--- src/rtl/comms_sequencer.sv ---
// Frame-level sequencer behind the rx block: tracks each PCD frame from soc
// to eoc, runs the frame delay timer after a good frame, grants the
// transmitter on the FDT slot grid and masks rx while the PICC transmits.
module comms_sequencer #(
  parameter int FDT_LAST_BIT_1 = 1236,
  parameter int FDT_LAST_BIT_0 = 1172
) (
  input  logic       clk,
  input  logic       rst_n,
  input  logic       rx_soc,
  input  logic       rx_eoc,
  input  logic [7:0] rx_data,
  input  logic [2:0] rx_data_bits,
  input  logic       rx_data_valid,
  input  logic       rx_sequence_error,
  input  logic       rx_parity_error,
  input  logic       app_tx_req,
  input  logic       tx_done,
  output logic       rx_frame_done,
  output logic       rx_frame_error,
  output logic [7:0] rx_byte_count,
  output logic       rx_last_bit,
  output logic       tx_go,
  output logic       busy
);

  typedef enum logic [2:0] {
    S_IDLE, S_RX, S_FDT_WAIT, S_TX_READY, S_TX_ACTIVE
  } state_t;

  // Timer is loaded with T-1 so that it reads 1 in the cycle just before
  // slot 0; the registered tx_go then lands exactly on cycle E+T.
  localparam logic [10:0] LOAD_1 = 11'(FDT_LAST_BIT_1 - 1);
  localparam logic [10:0] LOAD_0 = 11'(FDT_LAST_BIT_0 - 1);

  state_t      state_q, state_d;
  logic [7:0]  cnt_q, cnt_d;
  logic        err_q, err_d;
  logic        lb_q, lb_d;
  logic [10:0] timer_q, timer_d;
  logic [6:0]  slot_q, slot_d;
  logic        frame_done_q, frame_done_d;
  logic        frame_error_q, frame_error_d;
  logic [7:0]  byte_count_q, byte_count_d;
  logic        last_bit_q, last_bit_d;
  logic        tx_go_q, tx_go_d;
  logic        busy_q, busy_d;

  logic [7:0]  acc_cnt;
  logic        acc_err;
  logic        acc_lb;
  logic        frame_bad;
  logic        slot0_hit;
  logic        slotk_hit;

  function automatic logic [7:0] sat_inc(input logic [7:0] v);
    return (v == 8'hFF) ? v : v + 8'd1;
  endfunction

  function automatic logic last_bit_of(input logic [7:0] d, input logic [2:0] bits);
    logic [2:0] idx;
    idx = (bits == 3'd0) ? 3'd7 : bits - 3'd1;
    return d[idx];
  endfunction

  // Frame accumulators including this cycle's rx events (so events coincident with eoc count)
  always_comb begin
    acc_cnt = cnt_q;
    acc_lb  = lb_q;
    acc_err = err_q | rx_sequence_error | rx_parity_error;
    if (rx_data_valid) begin
      acc_cnt = sat_inc(cnt_q);
      acc_lb  = last_bit_of(rx_data, rx_data_bits);
    end
    frame_bad = acc_err | (acc_cnt == 8'd0);
    slot0_hit = (timer_q == 11'd1);
    slotk_hit = (slot_q == 7'd127);
  end

  // State register and all registered outputs
  always_ff @(posedge clk) begin
    if (!rst_n) begin
      state_q       <= S_IDLE;
      cnt_q         <= '0;
      err_q         <= 1'b0;
      lb_q          <= 1'b0;
      timer_q       <= '0;
      slot_q        <= '0;
      frame_done_q  <= 1'b0;
      frame_error_q <= 1'b0;
      byte_count_q  <= '0;
      last_bit_q    <= 1'b0;
      tx_go_q       <= 1'b0;
      busy_q        <= 1'b0;
    end else begin
      state_q       <= state_d;
      cnt_q         <= cnt_d;
      err_q         <= err_d;
      lb_q          <= lb_d;
      timer_q       <= timer_d;
      slot_q        <= slot_d;
      frame_done_q  <= frame_done_d;
      frame_error_q <= frame_error_d;
      byte_count_q  <= byte_count_d;
      last_bit_q    <= last_bit_d;
      tx_go_q       <= tx_go_d;
      busy_q        <= busy_d;
    end
  end

  // Next-state decision; rx_soc beats a coincident slot, eoc ends the frame
  always_comb begin
    state_d = state_q;
    case (state_q)
      S_IDLE:      if (rx_soc) state_d = S_RX;
      S_RX:        if (rx_eoc) state_d = frame_bad ? S_IDLE : S_FDT_WAIT;
      S_FDT_WAIT: begin
        if (rx_soc)         state_d = S_RX;
        else if (slot0_hit) state_d = app_tx_req ? S_TX_ACTIVE : S_TX_READY;
      end
      S_TX_READY: begin
        if (rx_soc)                       state_d = S_RX;
        else if (slotk_hit && app_tx_req) state_d = S_TX_ACTIVE;
      end
      S_TX_ACTIVE: if (tx_done) state_d = S_IDLE;
      default:     state_d = S_IDLE;
    endcase
  end

  // Datapath and output updates per state
  always_comb begin
    cnt_d         = cnt_q;
    err_d         = err_q;
    lb_d          = lb_q;
    timer_d       = timer_q;
    slot_d        = slot_q;
    frame_done_d  = 1'b0;
    frame_error_d = frame_error_q;
    byte_count_d  = byte_count_q;
    last_bit_d    = last_bit_q;
    tx_go_d       = 1'b0;
    busy_d        = (state_d != S_IDLE);
    case (state_q)
      S_IDLE: begin
        if (rx_soc) begin
          cnt_d = '0;
          err_d = 1'b0;
          lb_d  = 1'b0;
        end
      end
      S_RX: begin
        if (rx_eoc) begin
          frame_done_d  = 1'b1;
          frame_error_d = frame_bad;
          byte_count_d  = acc_cnt;
          last_bit_d    = acc_lb;
          cnt_d         = acc_cnt;
          err_d         = acc_err;
          lb_d          = acc_lb;
          if (!frame_bad) timer_d = acc_lb ? LOAD_1 : LOAD_0;
        end else if (rx_soc) begin
          cnt_d = '0;
          err_d = 1'b0;
          lb_d  = 1'b0;
        end else begin
          cnt_d = acc_cnt;
          err_d = acc_err;
          lb_d  = acc_lb;
        end
      end
      S_FDT_WAIT: begin
        if (rx_soc) begin
          cnt_d   = '0;
          err_d   = 1'b0;
          lb_d    = 1'b0;
          timer_d = '0;
        end else if (slot0_hit) begin
          timer_d = '0;
          slot_d  = '0;
          tx_go_d = app_tx_req;
        end else begin
          timer_d = timer_q - 11'd1;
        end
      end
      S_TX_READY: begin
        if (rx_soc) begin
          cnt_d = '0;
          err_d = 1'b0;
          lb_d  = 1'b0;
        end else begin
          slot_d  = slot_q + 7'd1;
          tx_go_d = slotk_hit && app_tx_req;
        end
      end
      default: ;
    endcase
  end

  assign rx_frame_done  = frame_done_q;
  assign rx_frame_error = frame_error_q;
  assign rx_byte_count  = byte_count_q;
  assign rx_last_bit    = last_bit_q;
  assign tx_go          = tx_go_q;
  assign busy           = busy_q;

endmodule

--- config.mk ---
export PLATFORM = ihp-sg13g2
export DESIGN_NAME = comms_sequencer
export DESIGN_NICKNAME = d
export VERILOG_FILES = /design/src/rtl/comms_sequencer.sv
export SDC_FILE = /design/constraint.sdc
export NUM_CORES = 1
export LEC_CHECK = 0
export BUFFER_PORTS_ARGS = -buffer_cell sg13g2_buf_4
export CAP_MARGIN = 0
export CORE_MARGIN = 20
export CORE_UTILIZATION = 46
export CTS_CLUSTER_DIAMETER = 30
export CTS_CLUSTER_SIZE = 5
export DETAILED_ROUTE_END_ITERATION = 8
export GPL_ROUTABILITY_DRIVEN = 0
export PLACE_DENSITY_LB_ADDON = 0.08
export RECOVER_POWER = 100
export SLEW_MARGIN = 20
export SYNTH_ARGS = -nofsm -noshare
export SYNTH_HDL_FRONTEND = slang
export SYNTH_SLANG_ARGS = --single-unit
--- constraint.sdc ---
create_clock -name clk -period 1.1 [get_ports clk]
set_input_delay 0.22 -clock clk [delete_from_list [all_inputs] [get_ports clk]]
set_output_delay 0.22 -clock clk [all_outputs]
set_load 0.1 [all_outputs]
==> results of run 1 <==
[cell usage after synthesis (all sizes together) (2+ instances only)]
library cell,instances,share of area
buf,15,0.036
dfrbpq,44,0.47
and2,9,0.018
nand2b,6,0.014
mux2,4,0.016
nor4,6,0.019
xnor2,3,0.0094
a221oi,2,0.0063
o21ai,46,0.090
and4,3,0.0094
inv,11,0.013
nand4,4,0.0094
a22oi,10,0.023
nand3b,4,0.011
nor2b,7,0.014
nand3,11,0.022
nor3,8,0.019
or3,3,0.0082
nor2,43,0.069
and3,2,0.0055
nand2,10,0.016
a21oi,36,0.070
a21o,5,0.014
or2,4,0.0078
[per-stage QoR]
step,setup slack (ns),setup TNS [ns],power [W]
floorplan,0.00180,0,0.00246
global placement,-0.122,-1.03,0.00259
detailed placement,-0.149,-1.65,0.00259
CTS,-0.0456,-0.172,0.00331
global route,-0.191,-4.42,0.00339
finish,-0.148,-1.64,0.00328
[final cells by class]
| cell class | count | area [µm²] |
|---|---|---|
| clock buffer | 12 | 152 |
| clock inverter | 4 | 21.8 |
| fill | 492 | 3160 |
| inverter | 11 | 61.7 |
| multi-input combinational | 229 | 2340 |
| sequential | 44 | 2170 |
| tie | 44 | 319 |
| timing repair buffer | 131 | 1210 |
[tightest hold or removal path, cell delays in order]
cell,delay (ns)
buf_4,0.07
o21ai_1,0.04
nor2_1,0.03
[layer usage]
metal   up-vias  share of wire  GRT usage
Metal4        0          0.047          0
Metal2     1146           0.50      0.159
Metal1     1407              -          -
Metal3       76           0.45      0.112
Metal5        -              0          0
[cells by family after synthesis]
logic type	after synthesis
other	1
buffers and inverters	26
xor gates and xnor gates	4
muxes	5
and+or+nand+nor	121
DFF	44
AOI/OAI and AO/OA	99
[cells in the final DEF (no fill, tap or decap)]
master / Yosys / routed
nand3b_1: 4 / 4
a21oi_2: 0 / 7
or4_1: 1 / 1
dfrbpq_1: 44 / 36
or2_1: 4 / 4
and3_1: 2 / 1
nor2_2: 2 / 7
or3_1: 3 / 3
xnor2_1: 3 / 3
nor3_2: 2 / 3
tiehi: 1 / 44
nor2b_1: 7 / 7
mux2_1: 4 / 4
buf_4: 5 / 28
mux4_1: 1 / 1
buf_8: 1 / 5
buf_2: 2 / 22
nor3_1: 6 / 5
dfrbpq_2: 0 / 8
nand2_2: 1 / 2
nor4_1: 4 / 2
inv_2: 1 / 1
a21o_1: 5 / 5
nand3_1: 11 / 11
nand2_1: 9 / 8
a21oi_1: 36 / 29
inv_1: 10 / 14
nor2_1: 41 / 36
o21ai_1: 46 / 46
xor2_1: 1 / 1
a22oi_1: 10 / 10
buf_1: 7 / 88
a221oi_1: 2 / 2
and3_2: 0 / 1
and2_1: 9 / 9
nor4_2: 2 / 4
and4_1: 3 / 3
nand2b_1: 4 / 4
nand2b_2: 2 / 2
nand4_1: 4 / 4
[worst min-delay path by stage]
| stage | start | endpoint | slack (ns) | cells after the start |
|---|---|---|---|---|
| after floorplan | timer_q[9]$_SDFFE_PN0P_ | timer_q[9]$_SDFFE_PN0P_ | 0.28 | 2 |
| after global placement | err_q$_SDFFE_PN0P_ | err_q$_SDFFE_PN0P_ | 0.30 | 2 |
| after detailed placement | lb_q$_SDFFE_PN0P_ | lb_q$_SDFFE_PN0P_ | 0.30 | 2 |
| after CTS | rst_n | slot_q[2]$_SDFFE_PN0P_ | 0.15 | 2 |
| after global routing | rst_n | slot_q[2]$_SDFFE_PN0P_ | 0.14 | 2 |
| final | rst_n | slot_q[5]$_SDFFE_PN0P_ | 0.17 | 3 |
[flip-flops by register name (all words and copies together), names as in the netlist]
signal / count
rx_last_bit: 1
busy: 1
rx_byte_count: 8
cnt_q: 8
slot_q: 7
tx_go: 1
rx_frame_error: 1
timer_q: 11
lb_q: 1
state_q: 3
rx_frame_done: 1
err_q: 1
[power groups by stage]
stage	registers (W)	logic, W	clock network [W]
global placement	0.00224	0.000343	0
detailed placement	0.00224	0.000346	0
CTS	0.00221	0.000356	0.000737
floorplan	0.00231	0.000144	0
global route	0.00221	0.000387	0.000793
finish	0.00221	0.000358	0.000709
[what timing repair did]
action / 4_1_cts / 5_1_grt
endpoints found under the setup margin: 32 / 38
setup buffers: 12 / 19
pin swaps: 26 / 16
resized for setup: 11 / 22
==> flow_summary.json, run 1 <==
{
  "status": "finished, violations left",
  "violations": "negative setup slack",
  "syn2layout_area_growth_pct": 35.3,
  "numCtsBuffers": 9,
  "internal_power_w": 0.00268,
  "path_depth": 8,
  "postLayoutCoreUtil": 0.665,
  "dr.first_iter.drc_count": 187,
  "final_area_mm2": 0.00627,
  "drtPass1Iterations": 4,
  "yosys.area_share.simple": 0.244,
  "dp.final_hpwl_um": 7240,
  "ant_nets": 0,
  "worstPathMaxFanout": 8,
  "cts.htree.levels": 3,
  "cp-startpoint": "cnt_q[2]$_SDFFE_PN0P_",
  "reg2reg_slack_ns": -0.15,
  "die_area_mm2": 0.0197,
  "p_clk_frac": 0.216,
  "finalMaxSlewViolations": 0,
  "ys_ff_latch": 44,
  "cap_viol_max_count": 0,
  "power-per-cell-area_mw_per_mm2": 523,
  "postSynthCellCount": 300,
  "num_antenna_cells": 0,
  "rr_endpoint": "rx_byte_count[3]$_SDFFE_PN0P_",
  "yosys_warnings": 1,
  "synth-compound-area-share": 0.204,
  "cp-end-kind": "flip-flop",
  "grt_pass1_wl_um": 14900,
  "rows": 25,
  "whs_ns": 0.165,
  "switching_share": 0.183,
  "dieHeight_um": 140,
  "wl_metal4_um": 460,
  "clk_pin_slew_ns": 0.05,
  "die_w_um": 140,
  "drv_fanout": 0,
  "hold_class": "in2reg",
  "start_kind": "flip-flop",
  "hold_buffers": 0,
  "antenna_found_initial": 0,
  "hold_violations": 0,
  "coreArea_mm2": 0.00943,
  "n_tap_cell": 0,
  "critPathBufInv": 4,
  "reg2regPathDepth": 8,
  "drive_gt1_frac": 0.189,
  "dpl-instance-area_mm2": 0.00583,
  "io_buffers": 32,
  "via_per_inst": 5.53,
  "route.vias.total": 2629,
  "nets": 490,
  "slowest_stage": "dfrbpq_2",
  "cts_max_path_buffers": 2,
  "maxSlewHeadroom": 0.832,
  "arrival_ns": 1.35,
  "rsz0062_at_grt": "true",
  "timing.final.crit_share": 1.13,
  "cp-endpoint": "rx_byte_count[3]$_SDFFE_PN0P_",
  "grt_overflow": 0,
  "synth_mux_area_frac": 0.0239,
  "synthFlopType": "dfrbpq_1",
  "synth-xor-area-share": 0.0125,
  "worstMarginPinSlew_ns": 0.422,
  "num_io_pins": 33,
  "cpPeakStageDelay_ns": 0.20,
  "synth_comb_area_leader": "simple AND/OR/NAND/NOR gates",
  "setup_viol": 29,
  "p_leak_nw": 229,
  "drc": 0,
  "finalNonFillerCells": 475,
  "fmax_mhz": 801,
  "routedLengthmetal2_um": 4970,
  "r2r-start": "cnt_q[2]$_SDFFE_PN0P_",
  "placed_cells": 430,
  "synthDistinctLibCells": 37,
  "worst_slack_ns": -0.148,
  "wl_per_cell_um": 20.8,
  "layout_min_cycle_time_ns": 1.25,
  "clock_latency_ns": 0.23,
  "clock_sinks": 44,
  "p_seq_frac": 0.675,
  "syn_area_mm2": 0.00464,
  "grt_max_degree": 9,
  "grt_pass1_vias": 2533,
  "wl_metal3_um": 4460,
  "crit_family": "simple AND/OR/NAND/NOR gates",
  "synth_seq_area_share": 0.465,
  "cts_tree": "done",
  "critPathRequiredTime_ns": 1.20,
  "wl_um": 9890,
  "path_cells": "buf_2 > and4_1 > and4_1 > nand3_1 > buf_8 > buf_1 > buf_2 > a21oi_2",
  "cts-root-buf": "buf_4",
  "vdd.ir_drop.worst_mv": 5.51,
  "grt_util_all_layers": 0.0665,
  "combPwrFrac": 0.109,
  "criticalPathCategory": "reg2reg",
  "switchingPower_w": 0.000602,
  "postSynthAreaPerCell_um2": 15.5,
  "skew_ns": 0.00650,
  "start_util": 0.491
}
(Power assumes the default switching activity.)
==> run 2, diff against run 1 <==
PLACE_DENSITY_LB_ADDON = 0.2   (was 0.08)
clock period = 1.5 ns   (was 1.1 ns; I/O delays follow)
==> flow_summary.json, run 2 (synthesis results as in run 1) <==
{
  "worstPathMaxFanout": 8,
  "routedLengthmetal2_um": 4560,
  "largest_reg_flops": 11,
  "cts-root-buf": "buf_4",
  "layout_min_cycle_time_ns": 1.29,
  "nets": 414,
  "reg2regPathDepth": 6,
  "drv_fanout": 0,
  "post_cts_resize_count": 0,
  "antenna_found_initial": 0,
  "cts.htree.levels": 3,
  "hp-start": "rst_n",
  "coreArea_mm2": 0.00943,
  "min_to": "slot_q[2]$_SDFFE_PN0P_",
  "final_common_cell": "o21ai_1",
  "rr_endpoint": "busy$_SDFF_PN0_",
  "cp-end-kind": "flip-flop",
  "wl_per_cell_um": 22.5,
  "cap_viol_max_count": 0,
  "rows": 25,
  "skew_ns": 0.00749,
  "critPathRequiredTime_ns": 1.60,
  "wl_metal3_um": 4080,
  "cts_tree": "done",
  "holdPathStages": 2,
  "vdd.ir_drop.worst_mv": 3.09,
  "regMostFlops": "timer_q",
  "rsz0062_at_grt": "false",
  "p_leak_nw": 268,
  "grt_max_degree": 9,
  "power-per-cell-area_mw_per_mm2": 430,
  "fin_tns_setup_ns": 0,
  "maxSlewHeadroom": 0.830,
  "post-cts-setup-buffer-count": 0,
  "drtPass1Iterations": 4,
  "reg2reg_slack_ns": 0.21,
  "cts_max_path_buffers": 2,
  "num_antenna_cells": 0,
  "wl_um": 8900,
  "hold_buffers": 0,
  "clk_pin_slew_ns": 0.05,
  "hold_class": "in2reg",
  "drc": 0,
  "clock_sinks": 44,
  "dieHeight_um": 140,
  "hold_violations": 0,
  "dp.final_hpwl_um": 6910,
  "criticalPathCategory": "reg2reg",
  "die_area_mm2": 0.0197,
  "grt_overflow": 0,
  "n_tap_cell": 0,
  "layout_common_cells": "46 x o21ai_1, 44 x dfrbpq_1, 44 x tiehi, 41 x nor2_1",
  "grt_pass1_vias": 2360,
  "start_util": 0.491,
  "arrival_ns": 1.39,
  "clock_latency_ns": 0.24,
  "syn2layout_area_growth_pct": 17.8,
  "r2r-start": "cnt_q[3]$_SDFFE_PN0P_",
  "worstMarginPinSlew_ns": 0.426,
  "numCtsBuffers": 9,
  "via_per_inst": 5.92,
  "fmax_mhz": 774,
  "io_buffers": 32,
  "start_kind": "flip-flop",
  "ant_nets": 0,
  "grt_util_all_layers": 0.0652,
  "status": "finished clean",
  "num_io_pins": 33,
  "die_w_um": 140,
  "postLayoutCoreUtil": 0.579,
  "finalMaxSlewViolations": 0,
  "grt_pass1_wl_um": 14400,
  "wl_metal4_um": 250,
  "timing.final.crit_share": 0.861,
  "route.vias.total": 2344,
  "dr.first_iter.drc_count": 161,
  "setup_viol": 0,
  "fillers": 533,
  "drive_gt1_frac": 0.0909
}
-- run 2: power by group --
group          total [W]  switching [W]  internal [W]
Sequential       0.00162      0.0000108       0.00161
Combinational   0.000224       0.000150     0.0000744
Clock           0.000500       0.000272      0.000229
-- run 2: final cells by class --
cell class	count	area (µm²)	share of cell area
inverter	11	61.7	0.0113
sequential	44	2160	0.395
timing repair buffer	55	537	0.0984
tie	44	319	0.0585
clock buffer	9	131	0.0239
clock inverter	4	21.8	0.00399
multi-input combinational	229	2230	0.409
-- run 2: metrics by stage --
| step | hold slack [ns] | setup WS (ns) | cells | cell area [µm²] | total power, W |
|---|---|---|---|---|---|
| after global routing | 0.217 | 0.0878 | 396 | 5460 | 0.00243 |
| after detailed placement | 0.297 | 0.114 | 383 | 5410 | 0.00188 |
| after floorplan | 0.281 | 0.310 | 343 | 4950 | 0.00180 |
| final | 0.228 | 0.209 | 396 | 5460 | 0.00235 |
| after global placement | 0.296 | 0.197 | 383 | 5410 | 0.00188 |
| after CTS | 0.223 | 0.218 | 396 | 5570 | 0.00238 |
-- run 2: critical path: stages (launching register included) --
cell and delay, ns:
dfrbpq_1 0.25, nor4_1 0.17, nand4_1 0.19, and3_1 0.22, a221oi_1 0.12, nand2b_1 0.11, nand3_1 0.09
-- run 2: worst max-delay path by stage --
| stage | to | startpoint | slack [ns] |
|---|---|---|---|
| final | busy$_SDFF_PN0_ | cnt_q[3]$_SDFFE_PN0P_ | 0.21 |
| after global routing | rx_byte_count[3]$_SDFFE_PN0P_ | state_q[2]$_SDFF_PN0_ | 0.09 |
| after CTS | busy$_SDFF_PN0_ | cnt_q[3]$_SDFFE_PN0P_ | 0.22 |
| after detailed placement | cnt_q[2]$_SDFFE_PN0P_ | rx_data_valid | 0.11 |
| after global placement | cnt_q[5]$_SDFFE_PN0P_ | rx_data_valid | 0.20 |
| after floorplan | cnt_q[2]$_SDFFE_PN0P_ | rx_data_valid | 0.31 |
-- run 2: layer usage --
layer / vias up / part of all wire / track usage
Metal1: 1248 / - / -
Metal2: 1040 / 0.51 / 0.164
Metal4: 0 / 0.028 / 0
Metal5: - / 0 / 0
Metal3: 56 / 0.46 / 0.104
==> run 3, diff against run 2 <==
CELL_PAD_IN_SITES_DETAIL_PLACEMENT = 0   (was unset)
CELL_PAD_IN_SITES_GLOBAL_PLACEMENT = 1   (was unset)
==> flow_summary.json, run 3 (synthesis results as in run 1) <==
{
  "die_area_mm2": 0.0197,
  "num_io_pins": 33,
  "hold_violations": 0,
  "wl_per_cell_um": 21.2,
  "cts_max_path_buffers": 2,
  "p_leak_nw": 267,
  "numCtsBuffers": 9,
  "vdd.ir_drop.worst_mv": 6.37,
  "rows": 25,
  "start_util": 0.491,
  "skew_ns": 0.00617,
  "critPathRequiredTime_ns": 1.60,
  "dp.final_hpwl_um": 6550,
  "nets": 416,
  "n_tap_cell": 0,
  "finalMaxSlewViolations": 0,
  "die_w_um": 140,
  "post-cts-setup-buffer-count": 0,
  "final_common_cell": "o21ai_1",
  "criticalPathCategory": "reg2reg",
  "layout_common_cells": "46 x o21ai_1, 44 x dfrbpq_1, 44 x tiehi, 41 x nor2_1, 39 x buf_1",
  "arrival_ns": 1.44,
  "cts.htree.levels": 3,
  "seq_area_mm2": 0.00216,
  "syn2layout_area_growth_pct": 17.7,
  "dieHeight_um": 140,
  "coreArea_mm2": 0.00943,
  "cts-root-buf": "buf_4",
  "cap_viol_max_count": 0,
  "multi_input_area_mm2": 0.00222,
  "grt_util_all_layers": 0.0609,
  "grt_pass1_wl_um": 13700,
  "power_w": 0.00234,
  "grt_overflow": 0,
  "via_per_inst": 5.81,
  "route.vias.total": 2311,
  "fin_tns_setup_ns": 0,
  "drtPass1Iterations": 4,
  "fillers": 541,
  "clock_latency_ns": 0.23,
  "layout_min_cycle_time_ns": 1.35,
  "grt_max_degree": 9,
  "status": "finished clean",
  "worstMarginPinSlew_ns": 0.425,
  "rsz0062_at_grt": "false",
  "dr.first_iter.drc_count": 135,
  "power-per-cell-area_mw_per_mm2": 429,
  "fmax_mhz": 742,
  "cts_tree": "done",
  "regMostFlops": "timer_q",
  "ant_nets": 0,
  "cp-end-kind": "flip-flop",
  "hold_buffers": 0,
  "hold_class": "in2reg",
  "antenna_found_initial": 0,
  "drive_gt1_frac": 0.0854,
  "worstPathMaxFanout": 7,
  "setup_viol": 0,
  "drc": 0,
  "wl_um": 8450,
  "grt_pass1_vias": 2312,
  "clk_pin_slew_ns": 0.05,
  "largest_reg_flops": 11,
  "drv_fanout": 0,
  "clock_sinks": 44,
  "io_buffers": 32,
  "start_kind": "flip-flop",
  "post_cts_resize_count": 0,
  "reg2reg_slack_ns": 0.15,
  "maxSlewHeadroom": 0.830,
  "num_antenna_cells": 0,
  "timing.final.crit_share": 0.898
}
## run 3: cell type report
type | instances | area share
Multi-Input combinational cell | 229 | 0.407
Sequential cell | 44 | 0.395
Timing Repair Buffer | 57 | 0.0998
Tie cell | 44 | 0.0585
Clock buffer | 9 | 0.0239
Inverter | 11 | 0.0113
Clock inverter | 4 | 0.00399
## run 3: path summary, 6_finish.rpt
check | startpoint | to | cells after the start
setup reg to reg | cnt_q[2]$_SDFFE_PN0P_ | busy$_SDFF_PN0_ | 6
setup / recovery | cnt_q[2]$_SDFFE_PN0P_ | busy$_SDFF_PN0_ | 6
hold reg to reg | lb_q$_SDFFE_PN0P_ | lb_q$_SDFFE_PN0P_ | 2
hold / removal | rst_n | slot_q[2]$_SDFFE_PN0P_ | 2
## run 3: critical path, cell delays in order (launching register included)
cell and delay (ns):
dfrbpq_1 0.24, nor4_1 0.21, nand4_1 0.20, and3_1 0.22, a221oi_1 0.13, nand2b_1 0.12
nand3_1 0.10
## run 3: per-stage QoR
step	worst slack, ns	cells	util	instance area [µm²]	hold WS, ns
2_1_floorplan	0.310	343	-	4950	0.281
6_report	0.153	398	0.578	5460	0.247
3_3_place_gp	0.159	385	0.575	5430	0.299
4_1_cts	0.161	398	0.592	5580	0.235
3_5_place_dp	0.105	385	0.575	5430	0.298
5_1_grt	0.0252	398	0.578	5460	0.230
## run 3: power by group
| group | internal [W] | switching (W) |
|---|---|---|
| combinational | 0.0000734 | 0.000147 |
| sequential | 0.00161 | 0.0000101 |
| clock | 0.000229 | 0.000268 |
| total | 0.00192 | 0.000426 |
## run 3: routing by layer
| layer | part of all wire | GRT usage | wire [µm] | up-vias |
|---|---|---|---|---|
| Metal1 | - | - | - | 1248 |
| Metal2 | 0.49 | 0.144 | 4170 | 1017 |
| Metal3 | 0.48 | 0.104 | 4050 | 46 |
| Metal4 | 0.027 | 0 | 227 | 0 |
| Metal5 | 0 | 0 | 0 | - |
